## config.mk

```make
export PLATFORM = ihp-sg13g2
export DESIGN_NAME = fetch_unit
export DESIGN_NICKNAME = d
export VERILOG_FILES = /design/src/rtl/vtisa_pkg.sv /design/src/rtl/fetch_buffer.sv /design/src/rtl/fetch_unit.sv
export SDC_FILE = /design/constraint.sdc
export NUM_CORES = 1
export LEC_CHECK = 0
export BUFFER_PORTS_ARGS = -buffer_cell sg13g2_buf_2
export CORE_MARGIN = 22
export CORE_UTILIZATION = 55
export DETAILED_ROUTE_END_ITERATION = 10
export GPL_TIMING_DRIVEN = 0
export PLACE_DENSITY = 0.81
export SLEW_MARGIN = 20
export SYNTH_ARGS = -nofsm -noshare
export SYNTH_HDL_FRONTEND = slang
export SYNTH_SLANG_ARGS = --single-unit
```

## constraint.sdc

```tcl
create_clock -name clk -period 2.4 [get_ports clk]
set_input_delay 0.48 -clock clk [delete_from_list [all_inputs] [get_ports clk]]
set_output_delay 0.48 -clock clk [all_outputs]
set_load 0.005 [all_outputs]
```

## src/rtl/vtisa_pkg.sv

```systemverilog
// Shared ISA definitions: instruction width, opcodes and the fetch state encoding.
package vtisa_pkg;

    localparam int INSTR_WIDTH = 8;

    localparam logic [4:0] OP_LI = 5'b00001;
    localparam logic [4:0] OP_LD = 5'b00010;
    localparam logic [4:0] OP_ST = 5'b00011;

    // REQ: fetch outstanding for pc; VALID: instr holds pc's instruction;
    // FLUSH: a redirected fetch is waiting for its stale data to drain.
    typedef enum logic [1:0] {
        FETCH_REQ   = 2'd0,
        FETCH_VALID = 2'd1,
        FETCH_FLUSH = 2'd2
    } fetch_state_e;

endpackage

```

## src/rtl/fetch_buffer.sv

```systemverilog
// One-entry prefetch buffer holding the instruction at pc+1.
// Only present when FETCH_PREFETCH_EN is defined.
`ifdef FETCH_PREFETCH_EN
module fetch_buffer
    import vtisa_pkg::*;
(
    input  logic                   clk,
    input  logic                   reset,
    input  logic                   load,
    input  logic                   clear,
    input  logic [INSTR_WIDTH-1:0] load_data,
    output logic                   valid,
    output logic [INSTR_WIDTH-1:0] data
);

    // Clear wins over load; data is only meaningful while valid is set.
    always_ff @(posedge clk) begin
        if (reset || clear) begin
            valid <= 1'b0;
        end else if (load) begin
            valid <= 1'b1;
            data  <= load_data;
        end
    end

endmodule
`endif

```

## src/rtl/fetch_unit.sv

```systemverilog
// Instruction fetch unit: requests instructions from a one-cycle-ack memory,
// hands them to the decoder and handles redirects (jumps).
// Optional feature macro: FETCH_PREFETCH_EN (one-entry prefetch of pc+1).
//
// Memory handshake: imem_req/imem_addr are held stable from the cycle the
// request is raised until the cycle imem_ack is seen high; imem_rdata is only
// valid in that ack cycle. The decoder side uses fetch_source as "valid" and
// increment_pc as "consumed"; increment_pc has no effect while fetch_source=0.
module fetch_unit
    import vtisa_pkg::*;
#(
    parameter int                  PC_WIDTH = 8,
    parameter logic [PC_WIDTH-1:0] RESET_PC = '0
) (
    input  logic                   clk,
    input  logic                   reset,
    input  logic                   increment_pc,
    input  logic                   jump_en,
    input  logic [PC_WIDTH-1:0]    jump_target,
    output logic                   imem_req,
    output logic [PC_WIDTH-1:0]    imem_addr,
    input  logic                   imem_ack,
    input  logic [INSTR_WIDTH-1:0] imem_rdata,
    output logic [INSTR_WIDTH-1:0] instr,
    output logic                   fetch_source,
    output logic [PC_WIDTH-1:0]    pc,
    output logic [1:0]             fsm_state
);

    localparam logic [1:0] ST_REQ   = FETCH_REQ;
    localparam logic [1:0] ST_VALID = FETCH_VALID;
    localparam logic [1:0] ST_FLUSH = FETCH_FLUSH;

    logic [1:0]          state;
    logic [PC_WIDTH-1:0] flush_addr;  // address of the request being drained
    logic                drop_ack;    // first cycle after reset: stale ack
    logic                ack_ok;
    logic [PC_WIDTH-1:0] pc_inc;

    assign ack_ok    = imem_ack && !drop_ack;
    assign pc_inc    = pc + 1'b1;
    assign fsm_state = state;

`ifdef FETCH_PREFETCH_EN
    logic                   buf_valid;
    logic [INSTR_WIDTH-1:0] buf_data;
    logic                   buf_load;
    logic                   buf_clear;

    // Prefetch data parks in the buffer only when the decoder is not
    // consuming this cycle; any exit from VALID or a consume empties it.
    assign buf_load  = (state == ST_VALID) && !buf_valid && ack_ok &&
                       !increment_pc && !jump_en;
    assign buf_clear = (state != ST_VALID) || jump_en || increment_pc;

    fetch_buffer u_buf (
        .clk       (clk),
        .reset     (reset),
        .load      (buf_load),
        .clear     (buf_clear),
        .load_data (imem_rdata),
        .valid     (buf_valid),
        .data      (buf_data)
    );

    // In VALID the unit keeps fetching pc+1 until the buffer is full.
    assign imem_req  = !reset && ((state != ST_VALID) || !buf_valid);
    assign imem_addr = (state == ST_FLUSH) ? flush_addr :
                       (state == ST_VALID) ? pc_inc : pc;
`else
    assign imem_req  = !reset && (state != ST_VALID);
    assign imem_addr = (state == ST_FLUSH) ? flush_addr : pc;
`endif

    // Sequencing of requests, redirects and instruction hand-off.
    always_ff @(posedge clk) begin
        if (reset) begin
            state        <= ST_REQ;
            pc           <= RESET_PC;
            instr        <= '0;
            fetch_source <= 1'b0;
            flush_addr   <= RESET_PC;
            drop_ack     <= 1'b1;
        end else begin
            drop_ack <= 1'b0;
            case (state)
                ST_REQ: begin
                    if (jump_en) begin
                        // pc doubles as the latched target while draining.
                        pc         <= jump_target;
                        flush_addr <= pc;
                        state      <= ack_ok ? ST_REQ : ST_FLUSH;
                    end else if (ack_ok) begin
                        instr        <= imem_rdata;
                        fetch_source <= 1'b1;
                        state        <= ST_VALID;
                    end
                end
                ST_VALID: begin
                    if (jump_en) begin
                        pc           <= jump_target;
                        fetch_source <= 1'b0;
`ifdef FETCH_PREFETCH_EN
                        flush_addr   <= pc_inc;
                        state        <= (!buf_valid && !ack_ok) ? ST_FLUSH : ST_REQ;
`else
                        state        <= ST_REQ;
`endif
                    end else if (increment_pc) begin
                        pc <= pc_inc;
`ifdef FETCH_PREFETCH_EN
                        if (buf_valid) begin
                            instr <= buf_data;
                        end else if (ack_ok) begin
                            instr <= imem_rdata;
                        end else begin
                            // Prefetch still outstanding at the new pc: keep it.
                            fetch_source <= 1'b0;
                            state        <= ST_REQ;
                        end
`else
                        fetch_source <= 1'b0;
                        state        <= ST_REQ;
`endif
                    end
                end
                ST_FLUSH: begin
                    if (jump_en) begin
                        pc <= jump_target;
                    end
                    if (ack_ok) begin
                        state <= ST_REQ;
                    end
                end
                default: state <= ST_REQ;
            endcase
        end
    end

endmodule

```

### Word-level counts from Yosys, hierarchy flattened

Index checks and enable logic that the tools add are counted.

| word-level totals | value |
|---|---|
| bits in registers | 28 |
| input bits | 21 |
| output and inout bits | 28 |
| word-level logic and storage cells | 48 |

| cells by class | value |
|---|---|
| add/sub/neg operators | 1 |
| equal/unequal tests | 9 |
| multiplexer cells | 18 |
| bitwise logic cells | 1 |
| reduce and logical (&&, ||, !) cells | 13 |

Operators with widths:

| operator | number |
|---|---|
| 2-to-1 mux 8 bit | 4 |
| case mux 8 bit (2 select lines) | 1 |
| 2-to-1 mux 2 bit | 6 |
| AND reduction 3 bit | 3 |
| adder 8 x 1 -> 8 bit (second input constant) | 1 |
| != test 2 bit (second input constant) | 3 |
| != test 3 bit (second input constant) | 2 |
| case mux 2 bit (3 select lines) | 1 |
| 2-to-1 mux 1 bit | 5 |
| != test 2 x 1 -> 1 bit (second input constant) | 2 |
| AND reduction 4 bit | 1 |
| nonzero test 2 bit | 2 |
| equality test 2 x 1 -> 1 bit (second input constant) | 1 |
| equality test 2 bit (second input constant) | 1 |
| logical AND 1 bit | 2 |
| zero test 1 bit | 2 |
| zero test 2 bit | 1 |
| case mux 1 bit (2 select lines) | 1 |
| AND reduction 2 bit | 1 |
| OR reduction 2 bit | 1 |
| inverter 1 bit | 1 |

### Logic depth before layout (Yosys ltp)

Gate-level depths: netlist (run 1).

| logic depth | value |
|---|---|
| word-level depth | 5 |
| depth in mapped cells | 7 |
| gate-level depth less buffers | 5 |

### Worst setup path before layout (run 1)

OpenSTA, ideal clock, no wires.

| path | value |
|---|---|
| kind | input-to-output |
| start | in reset |
| end | out imem_req |
| arrival time | 833 ps |
| data required time | 1920 ps |
| path slack | 1087 ps |
| stages on the path | 3 |
| path buffers | 2 |
| cells stage by stage | buf_1 > buf_1 > nor2_1 |

| between the ends | value |
|---|---|
| word-level cells in the longest chain between the ends | 2 |

Ends and longest elaborated chain:

| element | line | RTL |
|---|---|---|
| from (decl) | fetch_unit.sv:16 | `input logic reset,` |
| zero test 1 bit | fetch_unit.sv:71 | `assign imem_req = !reset && (state != ST_VALID);` |
| logical AND 1 bit | fetch_unit.sv:71 |  |
| to (decl) | fetch_unit.sv:20 | `output logic imem_req,` |

No other way between the ends.

### Worst setup path after layout (run 1)

Same ends and word-level chain as after synthesis.

==> run summary, run 1 <==
CTS built an H-tree with a depth of 2. Synthesized cell area: 2674 µm². In this run the power density over the cells is 271.0 nW/µm². The die is 113.7 µm wide. The tree is rooted in a sg13g2_buf_4. After synthesis, the netlist uses 27 different library cells. For the relative max-transition margin, the log shows 0.8725.

Area share of the largest cell type after synthesis: 0.5129. The final critical-path share of the clock period was 0.7220. In the routed design, unresolved DRC markers number 0. The logs give 0 for the max-fanout violation count and 0 for the post-CTS repair timing setup buffer count. At the pin with the least slew margin, the transition time is 0.3197 ns.

Detailed placement ended at an HPWL of 4774 µm. The worst path meets setup with 0.6671 ns of slack. In this run the critical register-to-register path is captured at pc[2]$_SDFFE_PP0P_.

The average cell area after synthesis came out at 16.31 µm². The tools report the number of nets with antenna violations after detailed routing as 0. For the number of antenna violations at the first check in global routing, the log shows 0.

The run gives 0 as the number of endpoints with negative hold slack in the final report. TritonCTS built the clock tree. After detailed routing, the average wire length per cell comes to 23.19 µm. For the slack of the worst reg-to-reg path, the log shows 0.99 ns. The tools report the end point of the critical path as imem_req. The number of antenna cells inserted was 0; the wire length of the first global-routing pass was 9216 µm. The run gives 0.5129 as the share of the yosys chip area belonging to registers. Global-route congestion overflow total: 0. The tools report the vias after detailed routing as 1422. The tools report the leakage power total as 96.17 nW. Synthesis produced a netlist whose cell count is 164. Detailed-route wire length: 5866 µm. The flow ran to the end, and the final reports show no timing, DRC or antenna violations. In the final timing run, aggregate negative setup slack is 0 ns. The per-cell via count in the routed design works out to 5.621. The post-placement worst setup slack came out at 0.6549 ns. The initial core utilization is 0.5648. The clock passes through at most 2 buffers. Of all nets on the critical path, the largest fanout is 8. At the worst endpoint, the required time is 1.92 ns. In this run, the number of DRC markers left after iteration 0 of detailed routing was 80. Wire segments on Metal4 add up to 236 µm in the final route. The critical path starts at reset.

The max-cap violation count came out at 0. CTS saw 28 sinks. The tools report the maximum number of pins on one net before global-route repair as 9. The net count of the finished layout is 276. The count of boundary I/O pins is 49, and the fmax is 577.1 MHz.

The run gives 0.7272 as the share of the core filled with cells in the final layout. The die is 113.7 µm tall. The run gives 12930 µm² as the die footprint.

At the later pin of the worst-skew pair, clock insertion delay measures 0.19 ns. STA classifies the critical path endpoint as an output port. For the placeable core region, the log shows 4736 µm². The worst-case IR drop observed on VDD is 2.413 mV.

The number of well-tap cells placed is 0. For this design, the CTS-stage hold fixing added 0 buffers. The tools report the number of instances resized during post-cts repair as 0. The floorplan row count was 18; the clock-pin transition on the worst setup and hold timing paths was 0.05 ns. The post-layout minimum cycle time works out to 1.733 ns. The critical register-to-register path startpoint was fsm_state[0]$_SDFFE_PP0P_. Data arrives at the worst endpoint at 1.25 ns. The total clock buffers created by CTS is 5. The tools report the critical path launch point type as a primary input. The post-synthesis sequential element count is 28.

The type of the worst setup path is in -> out. Global-route usage over all layers: 0.06599. The synthesized design spends more area on one cell type than any other, namely sg13g2_dfrbpq_1. In the final routing, the length of wire on Metal2 measures 3217 µm.

Setup violations remaining at the end of the flow were counted as 0. The number of global-route vias before repair was 1421. Routability-driven placement finished with a final weighted congestion of 0.5269. Across the routed clock network, the largest skew measured is 0.004603 ns. In the post-synthesis netlist, the biggest area contributors are sg13g2_dfrbpq_1, sg13g2_nand2_1, sg13g2_a21oi_1.

The worst register-to-register path has a depth of 9. After detailed routing, the Metal3 layer carries 2412 µm of wire. The first detailed-routing pass ran for 4 iterations. The fraction of final layout cells with drive strength greater than 1 was 0.2372; the layout-stage area growth over the synthesis result was 28.77%. The number of max-slew violations in the final report was 0. The port buffer count came out at 48. Setup repair after global routing left no endpoint under its margin. Path type of the worst min-delay path: reg -> reg.

For the synthesis warning total, the log shows 1.
==> how the worst min path moves through the flow <==
stage                                          start                          to  cells after the start
after floorplan           flush_addr[0]$_SDFFE_PP0P_  flush_addr[0]$_SDFFE_PP0P_                      2
after global placement         instr[1]$_SDFFE_PP0P_       instr[1]$_SDFFE_PP0P_                      2
after detailed placement       instr[1]$_SDFFE_PP0P_       instr[1]$_SDFFE_PP0P_                      2
after CTS                      instr[1]$_SDFFE_PP0P_       instr[1]$_SDFFE_PP0P_                      2
after global routing           instr[2]$_SDFFE_PP0P_       instr[2]$_SDFFE_PP0P_                      2
final                      fetch_source$_SDFFE_PP0P_   fetch_source$_SDFFE_PP0P_                      2
==> critical path, cell delays in order <==
cell,delay (ns)
sg13g2_buf_2,0.06
sg13g2_buf_1,0.09
sg13g2_buf_1,0.16
sg13g2_buf_1,0.14
sg13g2_buf_1,0.17
sg13g2_nor2_1,0.07
sg13g2_buf_2,0.08
==> routing by layer <==
metal / part of all wire / track usage
Metal2: 0.55 / 0.1789
Metal3: 0.41 / 0.09635
Metal4: 0.040 / 0
Metal5: 0 / 0
==> area by class of cell <==
cell class              count  area (µm²)
inverters                   1       5.443
flip-flops and latches     28        1372
fillers                   243        1292
plain buffers              10       99.79
repair buffers             57       500.8
clock buffers               5       72.58
tie cells                  28       203.2
multi-input cells         124        1190
==> cells by family after synthesis <==
group	after synthesis	share of synthesized area
and+or+nand+nor	75	0.2402
AOI/OAI and AO/OA	39	0.1370
DFF	28	0.5129
buffers and inverters	11	0.03935
muxes	10	0.06785
other	1	0.002714
==> flip-flops by register name, indices dropped and copies added, names as in the netlist <==
signal and cells:
flush_addr 8, fsm_state 2, pc 8, fetch_source 1, drop_ack 1, instr 8
==> per-stage QoR <==
stage | cell area (µm²) | std cells | total power [mW] | hold slack [ns]
detailed placement | 3371 | 248 | 0.7698 | 0.2908
global route | 3444 | 253 | 0.9639 | 0.3202
floorplan | 2870 | 191 | 0.7218 | 0.2778
CTS | 3444 | 253 | 0.9376 | 0.3050
finish | 3444 | 253 | 0.9333 | 0.2999
global placement | 3306 | 239 | 0.7622 | 0.2848
==> synth_stat cells (all sizes together) <==
master	number
buf	10
inv	1
nor2b	5
mux2	10
a21oi	21
nor2	11
nand2b	1
o21ai	11
nand3	4
and4	2
nand2	39
and2	1
or3	1
a22oi	7
tiehi	1
dfrbpq	28
nand3b	5
nor3	2
or2	2
nor4	1
and3	1
==> where the power goes <==
part	total, mW	switching, mW	internal (mW)
Clock	0.173	0.0955	0.0772
Sequential	0.665	0.0122	0.652
Combinational	0.0960	0.0489	0.0470
==> cell usage in the layout (no fill, tap or decap), drive strengths merged, types with 4 or more instances in the layout <==
master	Yosys	final
o21ai	11	11
a21oi	21	21
nand2	39	39
dfrbpq	28	28
nand3b	5	5
mux2	10	10
buf	10	72
nor2	11	11
nand3	4	4
nor2b	5	5
a22oi	7	7
tiehi	1	28
Note: power is estimated with default switching activity, not from simulation.
==> run 2, diff against run 1 <==
Settings changed: CORE_UTILIZATION 55 to 47, PLACE_DENSITY 0.81 to 0.73.
Clock period 2.4 ns to 1.42 ns, I/O delays scaled along.
==> run 2 against run 1 <==
Against the previous run:
- first-iteration DRC count shrank 59%
- die area grew 10%
- hold slack lost 0.11 ns
- flip-flop and latch count is the same
- setup slack lost 0.54 ns
- count of clock-buffer cells in the layout is the same
- utilization shrank 6.9 points
- total power grew 70%
- combinational power grew 78%
- via count shrank 5.6%
- cell count grew 3.6%
- wire length shrank 2.0%
- critical endpoint unchanged
- largest power group unchanged
- highest routed layer unchanged
==> run summary, run 2 (synthesis results as in run 1) <==
The final clock skew was 0.003760 ns; the average detailed-routed wire length per instance was 21.95 µm. The startpoint identified for the worst register-to-register timing path is fsm_state[0]$_SDFFE_PP0P_. The total overflow left after global routing is 0. The tools report the relative max-transition margin as 0.8644. Derived from the worst setup path, the maximum achievable clock frequency is 774.5 MHz. For the maximum number of pins on one net before global-route repair, the log shows 9. TritonCTS built the clock tree. The global-route usage over all layers came out at 0.05672.

In the final layout, the registers with the most flip-flops are flush_addr: 8 flops, instr: 8 flops, pc: 8 flops. The global placement routability congestion was 0.5184; the count of TritonRoute iterations in the first routing pass was 4. The logs give 1338 for the number of global-route vias before repair and 4557 µm for the detailed placement HPWL. The worst setup path is of the reg -> out kind. For this block, wires on Metal2 add up to 3066 µm. Adding up every negative setup slack in the final design gives 0 ns. The die footprint is 14260 µm². The run gives 33 as the count of routing violations after the opening detailed-route iteration. The number of antenna cells inserted was 0; the H-tree depth was 2.

The startpoint identified for the worst hold timing path is reset. The floorplan row count is 19. The logs give 0.19 ns for the clock latency on the worst-skew pair and 1.582 mW for the total power of the final layout. Together, buffers and inverters on the worst path number 5.

Power spread over the standard cell area amounts to 447.2 nW/µm². The fraction of final layout cells with drive strength greater than 1 works out to 0.2557. The run finished with clean final reports. Dividing the detail-routed via count by the number of cells gives 5.122. Across the run, the number of max-cap violations was 0. In this run the tool buffered the top-level ports with 48 buffer cells. The placeable core region was 5378 µm². Cell family with the largest share of critical-path delay: buffers and inverters. In this run, CTS created clock tree buffers numbering 5. The worst setup path is captured at an output port. Summing all multi-input logic gate instances after layout gives 1194 µm². The logs give 0.4973 for the initial core utilization and 128.3 nW for the leakage power total.

The number of well-tap cells placed was 0. After the last flow step, the layout net total stands at 285. In the layout the commonest cells are sg13g2_buf_2, sg13g2_nand2_1, sg13g2_dfrbpq_1, sg13g2_tiehi, sg13g2_a21oi_1. Setup violations remaining at the end of the flow were counted as 0. The hold-critical path depth works out to 1. Fill cell total of the finished layout: 301.

For the DRC violation count after routing, the log shows 0. Stage delay of the slowest cell on the critical path: 0.20 ns. At the worst endpoint, the required time is 1.14 ns.

Summing all flip-flop and latch instances after layout gives 1372 µm². After clock tree synthesis, the clock-pin slew on the worst setup and hold paths is 0.05 ns. In this run the worst path has a maximum fanout of 8.

The logs give 0 for the number of max-slew violations in the final report and 0 for the number of antenna violations at the first check in global routing. Most common library cell in the layout ignoring fill and taps: sg13g2_buf_2. The count of boundary I/O pins was 49.

The first global-routing pass estimated 8870 µm of wire. The data arrival time of the critical path is 1.01 ns, and the vias after detailed routing is 1342. Wire length on Metal3: 2594 µm.

The worst path needs 1.291 ns of the cycle, external delays included. Setup slack on the worst reg-to-reg path comes out at 0.18 ns. The endpoint of the worst hold path was drop_ack$_DFF_P_. From synthesis to final layout, the design area changed by 32.29%. Clock net sink count: 28. The buffer levels on the longest clock path came out at 2. The logs give 5.209 mV for the maximum ir drop on the vdd rail and 90 µm for the detailed-routed wire length on Metal4. Setup repair after global routing left no endpoint under its margin. In this run the critical register-to-register path is captured at pc[1]$_SDFFE_PP0P_. The tools report the worst hold slack as 0.1853 ns.

The critical path goes through buf_8, buf_2, nor2b_2, buf_1, buf_1, nor2_1, buf_2. The measured slew at the worst slew-check pin is 0.3399 ns. The die is 119.4 µm wide. The detailed-route wire length was 5751 µm; the number of nets with antenna violations after detailed routing was 0. The max-fanout violation count came out at 0. After clock tree synthesis, the flow added hold-fix buffers numbering 0. The min-delay analysis places its worst path in the category in -> reg. The length in cells of the worst reg-to-reg path was 9; the final critical-path share of the clock period was 0.9093.

The critical path launch point type was a flip-flop. The die outline height works out to 119.4 µm. The largest individual stage delay along the critical path comes from the cell sg13g2_dfrbpq_1. Number of endpoints with negative hold slack in the final report: 0.

Clock tree synthesis selected as its root buffer the cell sg13g2_buf_4.
[run 2: how the worst max path moves through the flow]
stage	start	end	slack, ns	cells after the start
3_3_place_gp	reset	imem_req	0.18	5
5_1_grt	fsm_state[0]$_SDFFE_PP0P_	imem_req	0.04	7
6_report	fsm_state[0]$_SDFFE_PP0P_	imem_req	0.13	7
4_1_cts	reset	imem_req	0.008	7
3_5_place_dp	reset	imem_req	0.008	7
2_1_floorplan	fsm_state[1]$_SDFFE_PP0P_	imem_addr[0]	0.41	3
[run 2: layout make-up]
type	instances	share of cell area
sequential	28	0.3877
multi-input combinational	124	0.3374
timing repair buffer	66	0.1626
tie	28	0.05744
buffer	10	0.03282
clock buffer	5	0.02051
inverter	1	0.001538
[run 2: what timing repair did]
action,4_1_cts,5_1_grt
pin swaps,0,1
setup buffers,0,9
setup endpoints to repair,8,17
resized for setup,2,7
[run 2: per-stage QoR]
stage / std cells / util / setup WS, ns / instance area [µm²]
global placement: 239 / 0.6147 / 0.1843 / 3306
global route: 262 / 0.6579 / 0.03923 / 3538
CTS: 253 / 0.6417 / 0.008074 / 3451
detailed placement: 248 / 0.6269 / 0.008051 / 3371
floorplan: 191 / - / 0.4143 / 2870
finish: 262 / 0.6579 / 0.1288 / 3538
[run 2: per-layer routing]
| layer | share of wire | global-route usage | vias up |
|---|---|---|---|
| Metal1 | - | - | 756 |
| Metal2 | 0.53 | 0.1396 | 568 |
| Metal3 | 0.45 | 0.09305 | 18 |
| Metal4 | 0.016 | 0 | 0 |
| Metal5 | 0 | 0 | - |
[run 2: power by group]
| group | internal [mW] | switching, mW | total [mW] |
|---|---|---|---|
| registers | 1.10 | 0.0202 | 1.12 |
| clock network | 0.130 | 0.158 | 0.289 |
| logic | 0.0871 | 0.0837 | 0.171 |
==> run 3, diff against run 2 <==
Settings changed: REMOVE_ABC_BUFFERS from default to 1.
==> run 3 against run 2 <==
Against the previous run:
- hold slack improved by 0.076 ns
- cell area decreased by 4.4%
- highest routed layer unchanged
- die area unchanged
- clock skew decreased by 0.0022 ns
- combinational power decreased by 11%
- total power decreased by 1.6%
==> run summary, run 3 (synthesis results as in run 1) <==
The worst hold path was traced through 3 stages. The relative max-transition margin is 0.8853. The total area of multi-input combinational cells was 1194 µm²; the measured slew at the worst slew-check pin was 0.2875 ns.

Detailed placement finished with a half-perimeter wire length of 4276 µm. For this run the aggregate overflow at the end of global routing stands at 0. TritonCTS built the clock tree.

The die outline height was 119.4 µm; the post-placement worst setup slack was -0.06478 ns. In the final design database the tool counted 270 nets. The internal power of the cells totals 1.310 mW. For this design, the slowest cell found on the critical path is sg13g2_nor2b_2. The number of antenna diodes in the final layout is 0. After floorplanning, the core was divided into 19 placement rows. The die covers 14260 µm². The analysis attributes to cell leakage a power of 141.1 nW.

The run gives 0 as the max-cap violation count. The number of global-route vias before repair is 1351, and the width of the chip is 119.4 µm. During placement, the flow inserted port buffers numbering 48. The number of max-slew violations in the final report came out at 0. The min-delay analysis places its worst path in the category in -> reg. The tools report the clock tree root buffer cell as sg13g2_buf_4. Across the whole layout, storage elements account for 1372 µm². The switching power is 246.9 µW, and the number of buffer and inverter stages on the critical path is 1. Once detail routing completed, the nets flagged for antenna violations numbered 0. The routed layout has 1273 vias. The initial core utilization came out at 0.4973. The cell family with the largest share of critical-path delay is simple AND/OR/NAND/NOR gates.

The clock latency on the worst-skew pair came out at 0.19 ns. The worst setup path is launched from a flip-flop. The H-tree depth came out at 2. The logs give 0.05389 for the global-route usage over all layers and 0 for the count of hold-fix buffers inserted at cts. The logs give 51 for the count of routing violations after the opening detailed-route iteration and 8553 µm for the wire length of the first global-routing pass. The first TritonRoute pass finished after 4 iterations.

Traced cell by cell, the critical path runs through nor2b_2, mux2_1, buf_2. The fill cell total of the finished layout is 287, and the global placement routability congestion is 0.5192. The stage delay of the slowest cell on the critical path is 0.30 ns, and the per-cell via count in the routed design is 5.154. The DRC violation count after routing was 0; the total clock buffers created by CTS was 5.

The fraction of final layout cells with drive strength greater than 1 was 0.2429. In this run the number of cells on the critical path is 3. The logic gate share of total power is 0.098. The max-fanout violation count is 0. The sequential cell fraction of total power was 0.723. The detailed-route wire length was 5389 µm. The top fanout value on the critical path works out to 8. The largest registers in the layout are flush_addr: 8 flops, instr: 8 flops, pc: 8 flops. The run gives 747.5 MHz as the fmax. Summing internal, switching and leakage power gives 1.557 mW. The worst register-to-register path has a depth of 9. The library cells used most frequently in the layout, excluding fill and tap cells, are sg13g2_buf_2, sg13g2_nand2_1, sg13g2_dfrbpq_1, sg13g2_tiehi, sg13g2_a21oi_1. The setup path with the least slack is of type reg -> out. IR analysis of the VDD net gives a maximum drop of 10.60 mV. Setup violations remaining at the end of the flow were counted as 0. The final critical-path share of the clock period works out to 0.9421. The category of the worst setup path capture point is an output port.

The number of antenna violations at the first check in global routing came out at 0. At the worst endpoint, the required time is 1.14 ns. The number of well-tap cells placed is 0, and the number of endpoints with negative hold slack in the final report is 0.

Between clock sinks in the finished design, the worst skew comes to 0.001603 ns. The worst path needs 1.338 ns of the cycle, external delays included. The clock-pin transition on the worst setup and hold timing paths is 0.05 ns, and the clock net sink count is 28.

The switching fraction of total power was 0.1586. After routing, the total negative slack on setup checks comes to 0 ns. Entering global routing, the biggest net connects 9 pins. The total area inside the core boundary comes to 5378 µm². For the worst hold slack, the log shows 0.2610 ns. The run finished with clean final reports. The logs give 2 for the buffer levels on the longest clock path and 0.08220 ns for the post-route worst setup slack. For this design the ratio of total power to cell area is 460.3 nW/µm². The most common library cell in the layout ignoring fill and taps was sg13g2_buf_2.

STA puts the critical path data arrival time at 1.05 ns. The run gives 0.179 as the clock network power share. From synthesis to final layout, the design area changed by 26.46%.

After detailed routing, the average wire length per cell comes to 21.82 µm. The tools report the count of boundary I/O pins as 49.
run 3: final cells by class:
type,instances,share of cell area
flip-flops and latches,28,0.4056
multi-input cells,124,0.3530
repair buffers,61,0.1583
tie cells,28,0.06009
clock buffers,5,0.02146
inverters,1,0.001609
run 3: path summary, 6_finish.rpt:
kind | start | slack [ns] | endpoint
min | imem_rdata[7] | 0.26 | instr[7]$_SDFFE_PP0P_
max | fsm_state[1]$_SDFFE_PP0P_ | 0.08 | imem_addr[4]
max reg2reg | fsm_state[0]$_SDFFE_PP0P_ | 0.09 | pc[6]$_SDFFE_PP0P_
min reg2reg | flush_addr[2]$_SDFFE_PP0P_ | 0.30 | flush_addr[2]$_SDFFE_PP0P_
run 3: layer usage:
layer | routed length [µm] | global-route usage | share of wire | vias to the layer above
Metal1 | - | - | - | 724
Metal2 | 2895 | 0.1349 | 0.54 | 547
Metal4 | 29 | 0 | 0.0054 | 0
Metal3 | 2463 | 0.08673 | 0.46 | 2
Metal5 | 0 | 0 | 0 | -
run 3: per-stage QoR:
step	std cells	utilization	instance area, µm²
after CTS	247	0.6282	3378
after global placement	229	0.5962	3206
after global routing	247	0.6289	3382
after detailed placement	241	0.6123	3293
after floorplan	181	-	2771
final	247	0.6289	3382
run 3: tightest hold or removal path, cell delays in order:
cell            delay [ns]
sg13g2_buf_2          0.06
sg13g2_nand2_1        0.03
sg13g2_a21oi_1        0.05
run 3: repair_timing:
item,4_1_cts,5_1_grt
endpoints found under the setup margin,11,3
pin swaps,0,0
gates resized for setup,2,2
setup buffers,1,0
run 3: power groups by stage:
| stage | sequential, mW | combinational (mW) | clock (mW) |
|---|---|---|---|
| after floorplan | 1.14 | 0.0741 | 0 |
| after global placement | 1.14 | 0.143 | 0 |
| after detailed placement | 1.14 | 0.153 | 0 |
| after CTS | 1.12 | 0.154 | 0.293 |
| after global routing | 1.13 | 0.172 | 0.317 |
| final | 1.12 | 0.153 | 0.278 |
